==> config.mk <==
export PLATFORM = ihp-sg13g2
export DESIGN_NAME = mips_instr_encoder_flat
export DESIGN_NICKNAME = d
export VERILOG_FILES = /design/src/rtl/mips_instr_encoder_pkg.sv /design/src/rtl/mips_instr_encoder_if.sv /design/src/rtl/mips_instr_encoder_fifo.sv /design/src/rtl/mips_instr_encoder.sv /design/src/flat_wrapper.sv
export SDC_FILE = /design/constraint.sdc
export NUM_CORES = 1
export LEC_CHECK = 0
export BUFFER_PORTS_ARGS = -buffer_cell sg13g2_buf_2
export CORE_MARGIN = 17
export CORE_UTILIZATION = 45
export CTS_CLUSTER_DIAMETER = 120
export DETAILED_ROUTE_END_ITERATION = 16
export PLACE_DENSITY = 0.72
export SLEW_MARGIN = 20
export SYNTH_ARGS = -nofsm -noshare
export SYNTH_HDL_FRONTEND = slang
export SYNTH_HIERARCHICAL = 1
export SYNTH_SLANG_ARGS = --single-unit
export TNS_END_PERCENT = 10
==> constraint.sdc <==
create_clock -name clk -period 1.48 [get_ports clk]
set_clock_uncertainty 0.05 [all_clocks]
set_input_delay 0.148 -clock clk [delete_from_list [all_inputs] [get_ports clk]]
set_output_delay 0.148 -clock clk [all_outputs]
set_load 0.02 [all_outputs]
==> src/rtl/mips_instr_encoder_pkg.sv <==
// Shared op enum, MIPS opcode/funct values and the pure encode function used by the loader.
package mips_enc_pkg;

    typedef enum logic [4:0] {
        OP_NOP, OP_ADD, OP_AND, OP_OR, OP_SUB, OP_SLT, OP_XOR, OP_NOR, OP_SLL, OP_SRL, OP_JR,
        OP_ADDI, OP_ANDI, OP_ORI, OP_XORI, OP_SLTI, OP_BEQ, OP_LW, OP_SW, OP_LUI,
        OP_J, OP_JAL, OP_FADD, OP_FSUB, OP_FNEG
    } op_e;

    typedef enum logic [1:0] {ST_IDLE, ST_LOAD, ST_DRAIN, ST_DONE} state_e;

    localparam logic [5:0] OPC_SPECIAL = 6'h00, OPC_J = 6'h02, OPC_JAL = 6'h03, OPC_BEQ = 6'h04,
                           OPC_ADDI = 6'h08, OPC_SLTI = 6'h0A, OPC_ANDI = 6'h0C, OPC_ORI = 6'h0D,
                           OPC_XORI = 6'h0E, OPC_LUI = 6'h0F, OPC_COP1 = 6'h11, OPC_LW = 6'h23,
                           OPC_SW = 6'h2B;
    localparam logic [5:0] FN_SLL = 6'h00, FN_SRL = 6'h02, FN_JR = 6'h08, FN_ADD = 6'h20,
                           FN_SUB = 6'h22, FN_AND = 6'h24, FN_OR = 6'h25, FN_XOR = 6'h26,
                           FN_NOR = 6'h27, FN_SLT = 6'h2A;
    localparam logic [5:0] FFN_ADD = 6'h00, FFN_SUB = 6'h01, FFN_NEG = 6'h07;

    typedef struct packed {
        logic        ok;
        logic [31:0] word;
    } enc_t;

    // FP ops reuse the generic fields: ft=rt, fs=rd, fd=shamt.
    function automatic enc_t encode(logic [4:0] op, logic [4:0] rs, logic [4:0] rt,
                                    logic [4:0] rd, logic [4:0] sh, logic [4:0] fmt,
                                    logic [15:0] imm, logic [25:0] tgt);
        enc_t e;
        e.ok   = 1'b1;
        e.word = '0;
        case (op)
            OP_NOP:  e.word = '0;
            OP_ADD:  e.word = {OPC_SPECIAL, rs, rt, rd, 5'd0, FN_ADD};
            OP_AND:  e.word = {OPC_SPECIAL, rs, rt, rd, 5'd0, FN_AND};
            OP_OR:   e.word = {OPC_SPECIAL, rs, rt, rd, 5'd0, FN_OR};
            OP_SUB:  e.word = {OPC_SPECIAL, rs, rt, rd, 5'd0, FN_SUB};
            OP_SLT:  e.word = {OPC_SPECIAL, rs, rt, rd, 5'd0, FN_SLT};
            OP_XOR:  e.word = {OPC_SPECIAL, rs, rt, rd, 5'd0, FN_XOR};
            OP_NOR:  e.word = {OPC_SPECIAL, rs, rt, rd, 5'd0, FN_NOR};
            OP_SLL:  e.word = {OPC_SPECIAL, 5'd0, rt, rd, sh, FN_SLL};
            OP_SRL:  e.word = {OPC_SPECIAL, 5'd0, rt, rd, sh, FN_SRL};
            OP_JR:   e.word = {OPC_SPECIAL, rs, 15'd0, FN_JR};
            OP_ADDI: e.word = {OPC_ADDI, rs, rt, imm};
            OP_ANDI: e.word = {OPC_ANDI, rs, rt, imm};
            OP_ORI:  e.word = {OPC_ORI, rs, rt, imm};
            OP_XORI: e.word = {OPC_XORI, rs, rt, imm};
            OP_SLTI: e.word = {OPC_SLTI, rs, rt, imm};
            OP_BEQ:  e.word = {OPC_BEQ, rs, rt, imm};
            OP_LW:   e.word = {OPC_LW, rs, rt, imm};
            OP_SW:   e.word = {OPC_SW, rs, rt, imm};
            OP_LUI:  e.word = {OPC_LUI, 5'd0, rt, imm};
            OP_J:    e.word = {OPC_J, tgt};
            OP_JAL:  e.word = {OPC_JAL, tgt};
            OP_FADD: e.word = {OPC_COP1, fmt, rt, rd, sh, FFN_ADD};
            OP_FSUB: e.word = {OPC_COP1, fmt, rt, rd, sh, FFN_SUB};
            OP_FNEG: e.word = {OPC_COP1, fmt, 5'd0, rd, sh, FFN_NEG};
            default: e.ok = 1'b0;
        endcase
        return e;
    endfunction

endpackage

==> src/rtl/mips_instr_encoder_if.sv <==
// Request and instruction-memory write bus between a program source and the encoder.
interface mips_enc_if #(parameter int ADDR_W = 32);
    logic              in_valid;
    logic              in_ready;
    logic [4:0]        in_op, in_rs, in_rt, in_rd, in_shamt, in_fmt;
    logic [15:0]       in_imm;
    logic [25:0]       in_target;
    logic              imem_we;
    logic [ADDR_W-1:0] imem_addr;
    logic [31:0]       imem_wdata;
    logic              imem_ack;

    modport slave (
        input  in_valid, in_op, in_rs, in_rt, in_rd, in_shamt, in_fmt, in_imm, in_target, imem_ack,
        output in_ready, imem_we, imem_addr, imem_wdata
    );
    modport master (
        output in_valid, in_op, in_rs, in_rt, in_rd, in_shamt, in_fmt, in_imm, in_target, imem_ack,
        input  in_ready, imem_we, imem_addr, imem_wdata
    );
endinterface

==> src/rtl/mips_instr_encoder_fifo.sv <==
// Synchronous FIFO for encoded words; clr_i empties it without touching storage.
module mips_enc_fifo #(
    parameter int DEPTH = 4,
    parameter int W     = 32
) (
    input  logic         clk,
    input  logic         rst_n,
    input  logic         clr_i,
    input  logic         push_i,
    input  logic [W-1:0] din_i,
    input  logic         pop_i,
    output logic [W-1:0] dout_o,
    output logic         full_o,
    output logic         empty_o
);
    localparam int AW = $clog2(DEPTH);

    logic [W-1:0] mem_q [DEPTH];
    logic [AW:0]  wptr_q, rptr_q;

    // Extra pointer bit distinguishes full from empty when the indices match.
    assign empty_o = (wptr_q == rptr_q);
    assign full_o  = (wptr_q[AW] != rptr_q[AW]) && (wptr_q[AW-1:0] == rptr_q[AW-1:0]);
    assign dout_o  = mem_q[rptr_q[AW-1:0]];

    always_ff @(posedge clk) begin
        if (!rst_n || clr_i) begin
            wptr_q <= '0;
            rptr_q <= '0;
        end else begin
            if (push_i && !full_o) wptr_q <= wptr_q + 1'b1;
            if (pop_i && !empty_o) rptr_q <= rptr_q + 1'b1;
        end
    end

    always_ff @(posedge clk) begin
        if (push_i && !full_o) mem_q[wptr_q[AW-1:0]] <= din_i;
    end
endmodule

==> src/rtl/mips_instr_encoder.sv <==
// Program loader: encodes symbolic requests, buffers them and writes them sequentially to imem.
module mips_instr_encoder
    import mips_enc_pkg::*;
#(
    parameter int                ADDR_W     = 32,
    parameter logic [ADDR_W-1:0] BASE_ADDR  = '0,
    parameter int                MAX_WORDS  = 256,
    parameter int                FIFO_DEPTH = 4
) (
    input  logic        clk,
    input  logic        rst_n,
    input  logic        start,
    input  logic        finish,
    mips_enc_if.slave   bus,
    output logic        busy,
    output logic        done,
    output logic [15:0] word_count,
    output logic        err_badop,
    output logic        err_overflow
);
    state_e            state_q, state_d;
    logic              enc_vld_q, enc_vld_d;
    logic [31:0]       enc_word_q, enc_word_d;
    logic [ADDR_W-1:0] addr_q, addr_d;
    logic [15:0]       cnt_q, cnt_d;
    logic              badop_q, badop_d, ovf_q, ovf_d;
    logic              fifo_full, fifo_empty, fifo_push, fifo_pop;
    logic [31:0]       fifo_dout;
    logic              writing, accept, at_max, wr_fire;
    enc_t              enc;

    assign enc = encode(bus.in_op, bus.in_rs, bus.in_rt, bus.in_rd, bus.in_shamt, bus.in_fmt,
                        bus.in_imm, bus.in_target);

    assign writing      = (state_q == ST_LOAD) || (state_q == ST_DRAIN);
    assign bus.in_ready = (state_q == ST_LOAD) && !start && (!enc_vld_q || !fifo_full);
    assign accept       = bus.in_valid && bus.in_ready;
    assign fifo_push    = enc_vld_q && !fifo_full;
    assign at_max       = (cnt_q == 16'(MAX_WORDS));
    // At the word limit the head is discarded instead of written, so the address never wraps.
    assign bus.imem_we  = writing && !fifo_empty && !at_max;
    assign wr_fire      = bus.imem_we && bus.imem_ack;
    assign fifo_pop     = writing && !fifo_empty && (at_max || bus.imem_ack);

    assign bus.imem_addr  = addr_q;
    assign bus.imem_wdata = fifo_dout;
    assign busy           = writing;
    assign done           = (state_q == ST_DONE);
    assign word_count     = cnt_q;
    assign err_badop      = badop_q;
    assign err_overflow   = ovf_q;

    mips_enc_fifo #(.DEPTH(FIFO_DEPTH), .W(32)) u_fifo (
        .clk    (clk),
        .rst_n  (rst_n),
        .clr_i  (start),
        .push_i (fifo_push),
        .din_i  (enc_word_q),
        .pop_i  (fifo_pop),
        .dout_o (fifo_dout),
        .full_o (fifo_full),
        .empty_o(fifo_empty)
    );

    always_comb begin
        state_d    = state_q;
        enc_vld_d  = enc_vld_q;
        enc_word_d = enc_word_q;
        addr_d     = addr_q;
        cnt_d      = cnt_q;
        badop_d    = badop_q;
        ovf_d      = ovf_q;
        if (fifo_push) enc_vld_d = 1'b0;
        if (accept) begin
            if (enc.ok) begin
                enc_vld_d  = 1'b1;
                enc_word_d = enc.word;
            end else begin
                badop_d = 1'b1;
            end
        end
        if (wr_fire) begin
            addr_d = addr_q + ADDR_W'(4);
            cnt_d  = cnt_q + 16'd1;
        end
        if (fifo_pop && at_max) ovf_d = 1'b1;
        case (state_q)
            ST_LOAD:  if (finish) state_d = ST_DRAIN;
            ST_DRAIN: if (fifo_empty && !enc_vld_q) state_d = ST_DONE;
            default:  ;
        endcase
        // start overrides everything, including a same-cycle finish.
        if (start) begin
            state_d   = ST_LOAD;
            enc_vld_d = 1'b0;
            addr_d    = BASE_ADDR;
            cnt_d     = '0;
            badop_d   = 1'b0;
            ovf_d     = 1'b0;
        end
    end

    always_ff @(posedge clk) begin
        if (!rst_n) begin
            state_q    <= ST_IDLE;
            enc_vld_q  <= 1'b0;
            enc_word_q <= '0;
            addr_q     <= BASE_ADDR;
            cnt_q      <= '0;
            badop_q    <= 1'b0;
            ovf_q      <= 1'b0;
        end else begin
            state_q    <= state_d;
            enc_vld_q  <= enc_vld_d;
            enc_word_q <= enc_word_d;
            addr_q     <= addr_d;
            cnt_q      <= cnt_d;
            badop_q    <= badop_d;
            ovf_q      <= ovf_d;
        end
    end
endmodule

==> src/flat_wrapper.sv <==
// flat-port wrapper written by rule: the top's interface ports become plain ports
module mips_instr_encoder_flat import mips_enc_pkg::*;
#(
    parameter int                ADDR_W     = 32,
    parameter logic [ADDR_W-1:0] BASE_ADDR  = '0,
    parameter int                MAX_WORDS  = 256,
    parameter int                FIFO_DEPTH = 4
)
  (clk, rst_n, start, finish, busy, done, word_count, err_badop, err_overflow, bus_in_valid, bus_in_op, bus_in_rs, bus_in_rt, bus_in_rd, bus_in_shamt, bus_in_fmt, bus_in_imm, bus_in_target, bus_imem_ack, bus_in_ready, bus_imem_we, bus_imem_addr, bus_imem_wdata);
  mips_enc_if #(.ADDR_W(ADDR_W)) bus_i ();
  input  logic clk;
  input  logic rst_n;
  input  logic start;
  input  logic finish;
  output logic busy;
  output logic done;
  output logic [15:0] word_count;
  output logic err_badop;
  output logic err_overflow;
  input wire logic [$bits(bus_i.in_valid)-1:0] bus_in_valid;
  input wire logic [$bits(bus_i.in_op)-1:0] bus_in_op;
  input wire logic [$bits(bus_i.in_rs)-1:0] bus_in_rs;
  input wire logic [$bits(bus_i.in_rt)-1:0] bus_in_rt;
  input wire logic [$bits(bus_i.in_rd)-1:0] bus_in_rd;
  input wire logic [$bits(bus_i.in_shamt)-1:0] bus_in_shamt;
  input wire logic [$bits(bus_i.in_fmt)-1:0] bus_in_fmt;
  input wire logic [$bits(bus_i.in_imm)-1:0] bus_in_imm;
  input wire logic [$bits(bus_i.in_target)-1:0] bus_in_target;
  input wire logic [$bits(bus_i.imem_ack)-1:0] bus_imem_ack;
  output wire logic [$bits(bus_i.in_ready)-1:0] bus_in_ready;
  output wire logic [$bits(bus_i.imem_we)-1:0] bus_imem_we;
  output wire logic [$bits(bus_i.imem_addr)-1:0] bus_imem_addr;
  output wire logic [$bits(bus_i.imem_wdata)-1:0] bus_imem_wdata;
  assign bus_i.in_valid = bus_in_valid;
  assign bus_i.in_op = bus_in_op;
  assign bus_i.in_rs = bus_in_rs;
  assign bus_i.in_rt = bus_in_rt;
  assign bus_i.in_rd = bus_in_rd;
  assign bus_i.in_shamt = bus_in_shamt;
  assign bus_i.in_fmt = bus_in_fmt;
  assign bus_i.in_imm = bus_in_imm;
  assign bus_i.in_target = bus_in_target;
  assign bus_i.imem_ack = bus_imem_ack;
  assign bus_in_ready = bus_i.in_ready;
  assign bus_imem_we = bus_i.imem_we;
  assign bus_imem_addr = bus_i.imem_addr;
  assign bus_imem_wdata = bus_i.imem_wdata;
  mips_instr_encoder #(.ADDR_W(ADDR_W), .BASE_ADDR(BASE_ADDR), .MAX_WORDS(MAX_WORDS), .FIFO_DEPTH(FIFO_DEPTH)) u_core (.clk(clk), .rst_n(rst_n), .start(start), .finish(finish), .bus(bus_i), .busy(busy), .done(done), .word_count(word_count), .err_badop(err_badop), .err_overflow(err_overflow));
endmodule
Word level (Yosys, flattened, before mapping)
Memories as Yosys holds them, arrays and structs flattened. A register that Yosys moved wholly into a read port is not among the register bits.
Index checks and enable logic that the tools add are counted.
{"block": "word_totals", "reg_bits": 91, "ramBits": 128, "inputBits": 78, "wordCells": 97, "memories": 1}
{"name": "u_core.u_fifo.mem_q", "depth": 4, "width": 32, "rd": 1, "rd_clocked_by_memory_dff": 1, "wr": 1, "line_no": "mips_instr_encoder_fifo.sv:18", "source": "logic [W-1:0] mem_q [DEPTH];"}
{"block": "op_classes", "addsub": 4, "eq_ne": 35, "muxes": 13, "bitwise": 2, "n_reduce_logical": 32}
{"op": "32-bit case mux with 24 select lines", "n": 1}
{"op": "5-bit equality test, second input constant", "n": 9}
{"op": "5-bit by 4-bit equality test with 1-bit output, second input constant", "n": 8}
{"op": "32-bit by 3-bit adder with 32-bit output, second input constant", "n": 1}
{"op": "25-bit OR reduction", "n": 1}
{"op": "5-bit by 3-bit equality test with 1-bit output, second input constant", "n": 4}
{"op": "16-bit by 1-bit adder with 16-bit output, second input constant", "n": 1}
{"op": "16-bit by 9-bit equality test with 1-bit output, second input constant", "n": 1}
{"op": "1-bit logical AND", "n": 13}
{"op": "5-bit by 2-bit equality test with 1-bit output, second input constant", "n": 2}
{"op": "2-bit two-way mux", "n": 4}
{"op": "1-bit two-way mux", "n": 7}
{"op": "3-bit by 1-bit adder with 3-bit output, second input constant", "n": 2}
{"op": "1-bit zero test", "n": 6}
{"op": "3-bit != test, second input constant", "n": 2}
{"op": "3-bit AND reduction", "n": 2}
{"op": "5-bit by 1-bit equality test with 1-bit output, second input constant", "n": 1}
{"op": "5-bit zero test", "n": 1}
{"op": "2-bit equality test, second input constant", "n": 2}
{"op": "1-bit logical OR", "n": 4}
{"op": "2-bit != test, second input constant", "n": 2}
{"op": "2-bit case mux with 2 select lines", "n": 1}
{"op": "2-bit AND reduction", "n": 2}
{"op": "3-bit equality test", "n": 1}
{"op": "other kinds (7)", "n": 8}

Longest topological paths before layout
Gate-level depths: netlist of the first run.
{"block": "depth", "ltp_word": 7, "ltp_mapped": 10, "depth_no_buf": 8}

Modules after synthesis
Netlist of the first run, hierarchy kept.
{"mod": "mips_enc_fifo", "n_inst": 1, "cells_each": 358, "area_per_inst_um2": 10995.3, "seq_area_each_um2": 6662.5}
{"mod": "mips_instr_encoder", "n_inst": 1, "cells_each": 564, "area_per_inst_um2": 8907.9, "seq_area_each_um2": 4066.1}

Worst setup path before layout of the first run
Ideal clock, no wire load.
{"block": "synth_timing", "kind": "flip-flop to flip-flop", "start": "reg u_core.u_fifo.wptr_q[0]", "end": "mem u_core.u_fifo.mem_q[2][10]", "t_arrival_ns": 1.301, "t_required_ns": 1.308, "setup_slack_ns": 0.007, "path_stages_with_launch": 9, "n_path_buf": 2, "path_cell_list": "dfrbpq_1 > buf_8 > xor2_1 > nor3_2 > nor2b_1 > inv_1 > nor4_2 > buf_8 > mux2_1"}
{"block": "synth_via", "elab_chain_cells": 7}
{"item": "start: declaration", "line_no": "mips_instr_encoder_fifo.sv:19", "source": "logic [AW:0] wptr_q, rptr_q;"}
{"item": "start signal: assignment", "line_no": "mips_instr_encoder_fifo.sv:31", "source": "if (push_i && !full_o) wptr_q <= wptr_q + 1'b1;"}
{"item": "2-bit equality test", "line_no": "mips_instr_encoder_fifo.sv:23", "source": "assign full_o = (wptr_q[AW] != rptr_q[AW]) && (wptr_q[AW-1:0] == rptr_q[AW-1:0]);"}
{"item": "1-bit logical AND", "line_no": "mips_instr_encoder_fifo.sv:23"}
{"item": "net u_core.fifo_full", "line_no": "mips_instr_encoder.sv:27", "source": "logic fifo_full, fifo_empty, fifo_push, fifo_pop;"}
{"item": "1-bit zero test", "line_no": "mips_instr_encoder.sv:38", "source": "assign fifo_push = enc_vld_q && !fifo_full;"}
{"item": "1-bit logical AND", "line_no": "mips_instr_encoder.sv:38"}
{"item": "net u_core.fifo_push", "line_no": "mips_instr_encoder.sv:27"}
{"item": "1-bit logical AND", "line_no": "mips_instr_encoder_fifo.sv:37", "source": "if (push_i && !full_o) mem_q[wptr_q[AW-1:0]] <= din_i;"}
{"item": "1-bit two-way mux", "line_no": "mips_instr_encoder_fifo.sv:37"}
{"item": "1-bit two-way mux (not written as such)", "line_no": "mips_instr_encoder_fifo.sv:37"}
{"item": "end: declaration", "line_no": "mips_instr_encoder_fifo.sv:18"}
The timed path passes the listed nets, and every way through them passes these cells.

Final worst setup path of the first run
{"block": "layout_timing", "start": "reg u_core.addr_q[4] (netlist: u_core/bus.imem_addr[4])", "end": "reg u_core.addr_q[16] (netlist: u_core/bus.imem_addr[16])"}
{"block": "layout_via", "elab_chain_cells": 1}
{"item": "start: declaration", "line_no": "mips_instr_encoder.sv:24", "source": "logic [ADDR_W-1:0] addr_q, addr_d;"}
{"item": "start signal: assignment", "line_no": "mips_instr_encoder.sv:116", "source": "addr_q <= addr_d;"}
{"item": "32-bit by 3-bit adder with 32-bit output", "line_no": "mips_instr_encoder.sv:83", "source": "addr_d = addr_q + ADDR_W'(4);"}
Every way passes these cells.
A chain may end at the register's enable or synchronous reset.

==> impl_metrics.env, run 1 <==
export IMPL_outcome="finished, final reports clean"
export IMPL_yosys_warnings=5
export IMPL_path_class="reg -> reg"
export IMPL_grt_usage_pct=8.398
export IMPL_critical_path_buf_inv_count=1
export IMPL_io_pins=164
export IMPL_path_max_fanout=6
export IMPL_worstPathArrival_ps=1580
export IMPL_row_count=55
export IMPL_p_sw_share_pct=14.81
export IMPL_avgSynthCellArea_sq_um=21.59
export IMPL_synth_seq_cells=219
export IMPL_p_switching_mw=1.983
export IMPL_seq_area_sq_um=10730
export IMPL_synth_area_leaders="dfrbpq_1 (54%), mux2_1 (13%), mux4_1 (6.1%), a21oi_1 (3.1%), o21ai_1 (2.6%)"
export IMPL_hold_viol=0
export IMPL_wire_per_inst_um=27.15
export IMPL_start_util_pct=45.64
export IMPL_antenna_found_initial=0
export IMPL_dieWidth_um=244.3
export IMPL_clock_root_buffer="buf_8"
export IMPL_firstDrtPassIters=5
export IMPL_nets=1508
export IMPL_dp_cells=1361
export IMPL_grt_start_max_net_pins=9
export IMPL_clock_sinks=219
export IMPL_drc=0
export IMPL_timing_final_crit_share_pct=98.38
export IMPL_p_total_mw=13.39
export IMPL_cts_tree="built"
export IMPL_synth_top_area_share_pct=53.90
export IMPL_gp_congestion=0.5490
export IMPL_rsz0062_at_grt="yes"
export IMPL_power_leakage_nw=1290
export IMPL_min_period_ps=1456
export IMPL_drv_slew=0
export IMPL_fin_cells=1429
export IMPL_synth_cells=922
export IMPL_synth_cell_types=40
export IMPL_slowest_stage="or4_1"
export IMPL_crit_family="simple AND/OR/NAND/NOR gates"
export IMPL_synth_area_leader_cell="dfrbpq_1"
export IMPL_pwr_share_clk_pct=35.3
export IMPL_viasPerCell=5.697
export IMPL_fmax_mhz=686.8
export IMPL_die_h_um=244.3
export IMPL_antenna_left=0
export IMPL_p_comb_share_pct=3.9
export IMPL_p_per_area_nw_per_um2=522.4
export IMPL_wl_um=38790
export IMPL_fin_util_pct=58.79
export IMPL_n_antenna_cell=0
export IMPL_grt_overflow_total=0
export IMPL_tightest_slew_ps=348.1
export IMPL_taps=0
export IMPL_hpwl_um=29690
export IMPL_drt_iter0_drc=347
export IMPL_synthToLayoutAreaGrowth_pct=28.80
export IMPL_critical_path_cell_chain="nand3_1 > or4_1 > or2_2 > buf_2 > nor4_2 > mux2_1"
export IMPL_grt_pass1_wl_um=58920
export IMPL_p_int_mw=11.41
export IMPL_fill_cells=2218
export IMPL_cts_buffers_inserted=33
export IMPL_synth_seq_area_share_pct=53.90
export IMPL_clkTransAtPathRegs_ps=30
export IMPL_clkLatencyLatePin_ps=300
export IMPL_slew_headroom_pct=86.12
export IMPL_synth_area_sq_um=19900
export IMPL_ir_drop_v=0.006611
export IMPL_setup_viol=0
export IMPL_vias=8141
export IMPL_crit_path_end_kind="flip-flop"
export IMPL_io_buffers=161
export IMPL_start_kind="flip-flop"
export IMPL_grt_pass1_vias=8556
export IMPL_cp_data_required_time_ps=1610
export IMPL_multi_input_area_sq_um=8306
export IMPL_cpPeakStageDelay_ps=240
export IMPL_hold_class="in -> reg"
export IMPL_cts_max_path_buffers=3
export IMPL_die_area_sq_um=59690
export IMPL_seq_power_share_pct=60.8
export IMPL_design_core_area_sq_um=43610
export IMPL_post_route_cells_drive_above_1_share_pct=22.25
export IMPL_drv_fanout=0
export IMPL_drv_cap=0
export IMPL_hold_ws_ps=23.21
export IMPL_htree_levels=2
[tightest hold or removal path, delay by kind of cell]
family | cells | cell delay [ps]
buffers and inverters | 1 | 60
AO/OA/AOI/OAI | 2 | 130
[path summary, 6_finish.rpt]
check                                          startpoint                        end  slack [ps]  cells after the start
worst max-delay path              u_core/bus.imem_addr[4]   u_core/bus.imem_addr[16]          20                      6
worst min register to register  u_core/u_fifo/mem_q[0][9]  u_core/u_fifo/mem_q[0][9]         260                      1
worst min-delay path                         bus_in_rs[3]      u_core/enc_word_q[24]          20                      3
worst max register to register    u_core/bus.imem_addr[4]   u_core/bus.imem_addr[16]          20                      6
[final cells by class]
cell class                 count  area share [%]
multi-input combinational    601           32.40
tie                          221           6.257
timing repair buffer         328           13.32
inverter                      26          0.5591
sequential                   219           41.87
clock buffer                  34           5.591
[registers in the layout, indices dropped and copies added (netlist names), named ones only]
register,cells
u_core/u_fifo/mem_q,128
u_core/enc_word_q,32
u_core/bus.imem_addr,30
u_core/word_count,16
u_core/u_fifo/rptr_q,3
u_core/u_fifo/wptr_q,3
u_core/state_q,2
u_core/enc_vld_q,1
u_core/err_badop,1
u_core/err_overflow,1
[stage by stage]
stage / setup slack, ps / area (sq um) / setup TNS (ps)
after global routing: -59.32 / 25640 / -1093
final: 24.03 / 25640 / 0
after global placement: 30.47 / 23410 / 0
after detailed placement: -46.85 / 23410 / -291.5
after floorplan: 7.017 / 21490 / 0
after CTS: 0.5699 / 25150 / 0
[cells by family (layout without fill, tap and decap cells)]
logic type,Yosys count,count (layout),synth area share (%)
other cells,3,221,0.1094
compound gates,158,158,7.726
buf+inv,99,388,4.959
flops,219,219,53.90
xor+xnor,19,19,1.386
mux,181,181,19.73
simple gates,243,243,12.19
[timing repair]
action                     CTS  global route
setup buffers                0            15
cloned                       0             0
hold buffers                18             1
pin swaps                    1            30
gates resized for setup      4            62
hold endpoints to repair    13             1
setup endpoints to repair   20           177
[cells in the mapped netlist (all sizes together)]
master / instances
a21o: 2
a21oi: 68
a221oi: 11
a22oi: 21
and2: 25
and3: 3
and4: 7
buf: 73
dfrbpq: 219
inv: 26
mux2: 149
mux4: 32
nand2: 42
nand2b: 6
nand3: 15
nand3b: 3
nand4: 11
nor2: 56
nor2b: 12
nor3: 22
nor4: 14
o21ai: 56
or2: 5
or3: 19
or4: 3
tiehi: 2
tielo: 1
xnor2: 7
xor2: 12
[cells in the final DEF (no fill, tap or decap), types with 26 or more instances in the layout]
cell type	netlist	layout
tiehi	2	219
dfrbpq_1	219	216
nor2_1	55	54
buf_2	17	184
o21ai_1	56	56
a21oi_1	68	55
buf_16	0	31
mux2_1	147	147
nand2_1	40	37
buf_8	13	26
mux4_1	32	32
buf_1	33	87
[routing by layer]
layer	GRT usage (%)	share of wire, %	wire length (um)
Metal2	20.62	54	21030
Metal3	13.57	44	16880
Metal4	0.1172	2.2	847
Metal5	0	0.088	34
[power groups by stage]
stage               clock network (mW)  logic [mW]  registers, mW
finish                            4.73       0.520           8.14
global route                      5.00       0.573           8.15
CTS                               4.79       0.493           8.14
detailed placement                   0       0.461           8.21
global placement                     0       0.456           8.21
floorplan                            0       0.289           8.20
Power figures use the tool's default switching activity.
==> run 2: changes to the inputs <==
- CORE_MARGIN: 17 -> default
- SETUP_SLACK_MARGIN: default -> 0.3
==> impl_metrics.env, run 2 (synthesis results as in run 1) <==
export IMPL_drc=0
export IMPL_grt_pass1_wl_um=60120
export IMPL_wire_per_inst_um=27.94
export IMPL_post_route_cells_drive_above_1_share_pct=25.76
export IMPL_antenna_left=0
export IMPL_clock_root_buffer="buf_8"
export IMPL_grt_pass1_vias=8648
export IMPL_path_class="reg -> reg"
export IMPL_clkTransAtPathRegs_ps=30
export IMPL_fin_cells=1448
export IMPL_drv_slew=0
export IMPL_power_leakage_nw=1256
export IMPL_crit_path_end_kind="flip-flop"
export IMPL_start_kind="flip-flop"
export IMPL_clkLatencyLatePin_ps=300
export IMPL_fill_cells=1993
export IMPL_reg2reg_depth=8
export IMPL_final_cell_mix="tiehi (219), dfrbpq_1 (211), mux2_1 (147)"
export IMPL_gp_congestion=0.5504
export IMPL_dieWidth_um=245.3
export IMPL_htree_levels=2
export IMPL_grt_overflow_total=0
export IMPL_setup_viol=0
export IMPL_drt_iter0_drc=454
export IMPL_timing_final_crit_share_pct=97.34
export IMPL_grt_usage_pct=8.383
export IMPL_slowest_stage="a21o_2"
export IMPL_row_count=55
export IMPL_vias=8346
export IMPL_dr_wl_metal3_um=16940
export IMPL_synthToLayoutAreaGrowth_pct=38.10
export IMPL_design_core_area_sq_um=43610
export IMPL_n_antenna_cell=0
export IMPL_io_pins=164
export IMPL_p_per_area_nw_per_um2=491.5
export IMPL_wl_metal4_um=1115
export IMPL_io_buffers=161
export IMPL_cpPeakStageDelay_ps=220
export IMPL_critical_path_cell_chain="xor2_1 > nor3_2 > nor2b_2 > nand2_2 > a21o_2 > buf_8 > nor4_2 > mux2_1"
export IMPL_routedLengthmetal2_um=22380
export IMPL_cts_max_path_buffers=3
export IMPL_slew_headroom_pct=84.27
export IMPL_largest_reg_flops=128
export IMPL_antenna_found_initial=0
export IMPL_dp_cells=1361
export IMPL_hold_viol=0
export IMPL_cts_tree="built"
export IMPL_path_max_fanout=8
export IMPL_hpwl_um=29700
export IMPL_drv_cap=0
export IMPL_min_period_ps=1441
export IMPL_worstPathArrival_ps=1570
export IMPL_taps=0
export IMPL_rsz0062_at_grt="yes"
export IMPL_wl_um=40460
export IMPL_critical_path_buf_inv_count=1
export IMPL_clock_sinks=219
export IMPL_nets=1527
export IMPL_final_common_cell="tiehi"
export IMPL_viasPerCell=5.764
export IMPL_cts_buffers_inserted=33
export IMPL_firstDrtPassIters=5
export IMPL_drv_fanout=0
export IMPL_cp_data_required_time_ps=1610
export IMPL_hold_ws_ps=24.81
export IMPL_tightest_slew_ps=394.4
export IMPL_cp_depth=8
export IMPL_crit_family="simple AND/OR/NAND/NOR gates"
export IMPL_start_util_pct=45.64
export IMPL_die_h_um=245.3
export IMPL_holdPathStages=3
export IMPL_outcome="finished, final reports clean"
export IMPL_ir_drop_v=0.007136
export IMPL_die_area_sq_um=60180
export IMPL_fmax_mhz=694.1
export IMPL_hold_class="in -> reg"
export IMPL_grt_start_max_net_pins=9
[run 2: changes by cell type in the layout (fill, tap and decap cells not counted), moves of 5 or more]
cell / before / now
buf_8: 26 / 78
nor2_1: 54 / 49
dfrbpq_2: 3 / 8
buf_2: 184 / 142
buf_4: 15 / 7
nand2_2: 5 / 10
nor2_2: 2 / 7
a21oi_2: 13 / 26
nand2_1: 37 / 32
buf_16: 31 / 54
buf_1: 87 / 82
dfrbpq_1: 216 / 211
a21oi_1: 55 / 42
[run 2: layout make-up]
cell class              instances  area (sq um)  area share (%)
flip-flops and latches        219         10740           39.08
clock buffers                  34          1433           5.215
tie cells                     221          1604           5.835
multi-input cells             601          8430           30.67
inverters                      26         143.3          0.5215
repair buffers                347          5135           18.68
[run 2: final timing paths]
path,endpoint,startpoint,slack [ps]
worst min-delay path,u_core/enc_word_q[6],bus_in_shamt[0],20
worst min register to register,u_core/err_overflow,u_core/err_overflow,250
worst max register to register,u_core/bus.imem_addr[21],u_core/u_fifo/wptr_q[1],40
worst max-delay path,u_core/bus.imem_addr[21],u_core/u_fifo/wptr_q[1],40
[run 2: power breakdown]
part / total [mW] / switching [mW] / internal, mW
registers: 8.15 / 0.0399 / 8.11
logic: 0.599 / 0.311 / 0.287
clock network: 4.76 / 1.69 / 3.08
[run 2: tightest hold or removal path: cells and delay by family]
kind	cells	cell delay, ps
AO/OA/AOI/OAI	2	130
buffers and inverters	1	60
[run 2: what timing repair did]
action,CTS,global route
endpoints found under the setup margin,248,251
hold endpoints to repair,14,1
gates resized for setup,42,192
pin swaps,15,72
hold buffers,17,1
setup buffers,24,11
[run 2: per-layer routing]
layer	track usage [%]	share of wire, %	up-vias
Metal5	0	0.062	-
Metal4	0.05040	2.8	4
Metal3	13.14	42	151
Metal2	21.19	55	3823
Metal1	-	-	4368
[run 2: stage by stage]
step                setup TNS, ps  util, %  total power [mW]  instance area (sq um)  setup WS [ps]
CTS                             0    58.55             13.47                  25530          37.11
global placement                0    53.65             8.674                  23400          40.12
global route               -749.7    63.03             13.82                  27490         -57.40
floorplan                       0        -             8.486                  21490          12.67
finish                          0    63.03             13.51                  27490          39.31
detailed placement         -124.5    53.65             8.681                  23400         -14.41
==> run 3: changes to the inputs <==
- MAX_ROUTING_LAYER: default -> Metal4
==> impl_metrics.env, run 3 (synthesis results as in run 1) <==
export IMPL_design_core_area_sq_um=43610
export IMPL_nets=1527
export IMPL_taps=0
export IMPL_cts_buffers_inserted=33
export IMPL_n_antenna_cell=0
export IMPL_start_util_pct=45.64
export IMPL_row_count=55
export IMPL_start_kind="flip-flop"
export IMPL_viasPerCell=5.740
export IMPL_wl_um=40450
export IMPL_die_h_um=245.3
export IMPL_firstDrtPassIters=4
export IMPL_ir_drop_v=0.007028
export IMPL_vias=8312
export IMPL_tightest_slew_ps=373.8
export IMPL_drv_slew=0
export IMPL_final_cell_mix="tiehi (219), dfrbpq_1 (211), mux2_1 (147)"
export IMPL_largest_reg_flops=128
export IMPL_setup_viol=0
export IMPL_io_pins=164
export IMPL_grt_start_max_net_pins=9
export IMPL_cts_max_path_buffers=3
export IMPL_worstPathArrival_ps=1550
export IMPL_routedLengthmetal2_um=22330
export IMPL_clkTransAtPathRegs_ps=30
export IMPL_die_area_sq_um=60180
export IMPL_io_buffers=161
export IMPL_hpwl_um=29700
export IMPL_slew_headroom_pct=85.09
export IMPL_outcome="finished, final reports clean"
export IMPL_final_common_cell="tiehi"
export IMPL_clkLatencyLatePin_ps=300
export IMPL_clock_sinks=219
export IMPL_wl_metal4_um=1101
export IMPL_rrSetupSlack_ps=40
export IMPL_grt_overflow_total=0
export IMPL_fin_util_pct=63.05
export IMPL_dr_wl_metal3_um=17010
export IMPL_fmax_mhz=696.3
export IMPL_path_class="reg -> reg"
export IMPL_hold_ws_ps=26.35
export IMPL_cts_tree="built"
export IMPL_power_leakage_nw=1255
export IMPL_hold_class="in -> reg"
export IMPL_path_max_fanout=8
export IMPL_crit_path_end_kind="flip-flop"
export IMPL_wire_per_inst_um=27.93
export IMPL_grt_pass1_vias=8702
export IMPL_drv_cap=0
export IMPL_p_per_area_nw_per_um2=491.2
export IMPL_antenna_found_initial=0
export IMPL_setup_tns_ps=0
export IMPL_hold_viol=0
export IMPL_grt_usage_pct=11.62
export IMPL_gp_congestion=0.6878
export IMPL_min_period_ps=1436
export IMPL_post_route_cells_drive_above_1_share_pct=25.76
export IMPL_antenna_left=0
export IMPL_synthToLayoutAreaGrowth_pct=38.15
export IMPL_cp_data_required_time_ps=1600
export IMPL_timing_final_crit_share_pct=97.03
export IMPL_grt_pass1_wl_um=60260
export IMPL_rsz0062_at_grt="yes"
export IMPL_clock_root_buffer="buf_8"
export IMPL_drt_iter0_drc=433
export IMPL_drc=0
export IMPL_htree_levels=2
export IMPL_dieWidth_um=245.3
export IMPL_drv_fanout=0
==> run 3: changes by cell type in the layout (fill, tap and decap cells not counted) <==
cell,previous run,this run
buf_4,7,6
buf_8,78,79
==> run 3: power breakdown <==
group,switching [mW],internal [mW]
combinational,0.310,0.288
sequential,0.0401,8.11
clock,1.69,3.08
total,2.04,11.5
==> run 3: layout make-up <==
| cell class | instances | area, sq um |
|---|---|---|
| fill | 1994 | 16110 |
| sequential | 219 | 10740 |
| multi-input combinational | 601 | 8430 |
| timing repair buffer | 347 | 5144 |
| tie | 221 | 1604 |
| clock buffer | 34 | 1433 |
| inverter | 26 | 143.3 |
==> run 3: worst paths after layout <==
kind                                         endpoint               startpoint  cells after the start
worst min register to register    u_core/err_overflow      u_core/err_overflow                      2
worst min-delay path             u_core/enc_word_q[6]          bus_in_shamt[0]                      3
worst max register to register  u_core/enc_word_q[30]  u_core/u_fifo/wptr_q[1]                     11
worst max-delay path            u_core/enc_word_q[30]  u_core/u_fifo/wptr_q[1]                     11
==> run 3: metal layers <==
| layer | vias to the layer above | share of wire, % | global-route usage [%] |
|---|---|---|---|
| Metal1 | 4361 | - | - |
| Metal2 | 3805 | 55 | 21.20 |
| Metal3 | 146 | 42 | 13.16 |
| Metal4 | 0 | 2.7 | 0.05040 |
| Metal5 | - | 0 | - |
==> run 3: worst max-delay path, stage by stage, from the launching register on <==
cell	delay [ps]
dfrbpq_1	190
xor2_1	180
nor3_2	90
nand2_2	40
nand4_1	130
buf_2	120
buf_1	70
nor2_2	70
buf_8	110
buf_8	90
nand2_1	80
a21oi_2	80
==> run 3: stage by stage <==
| step | cells | cell area, sq um | setup slack, ps | power [mW] |
|---|---|---|---|---|
| floorplan | 1140 | 21490 | 12.67 | 8.486 |
| global placement | 1361 | 23400 | 40.12 | 8.674 |
| detailed placement | 1361 | 23400 | -14.41 | 8.681 |
| CTS | 1436 | 25530 | 37.11 | 13.47 |
| global route | 1448 | 27500 | -57.40 | 13.82 |
| finish | 1448 | 27500 | 43.94 | 13.51 |
==> run 3: what timing repair did <==
item,CTS,global route
hold buffers,17,1
cloned,0,0
endpoints found under the setup margin,248,251
gates resized for setup,42,193
setup buffers,24,11
endpoints found under the hold margin,14,1
pin swaps,15,73
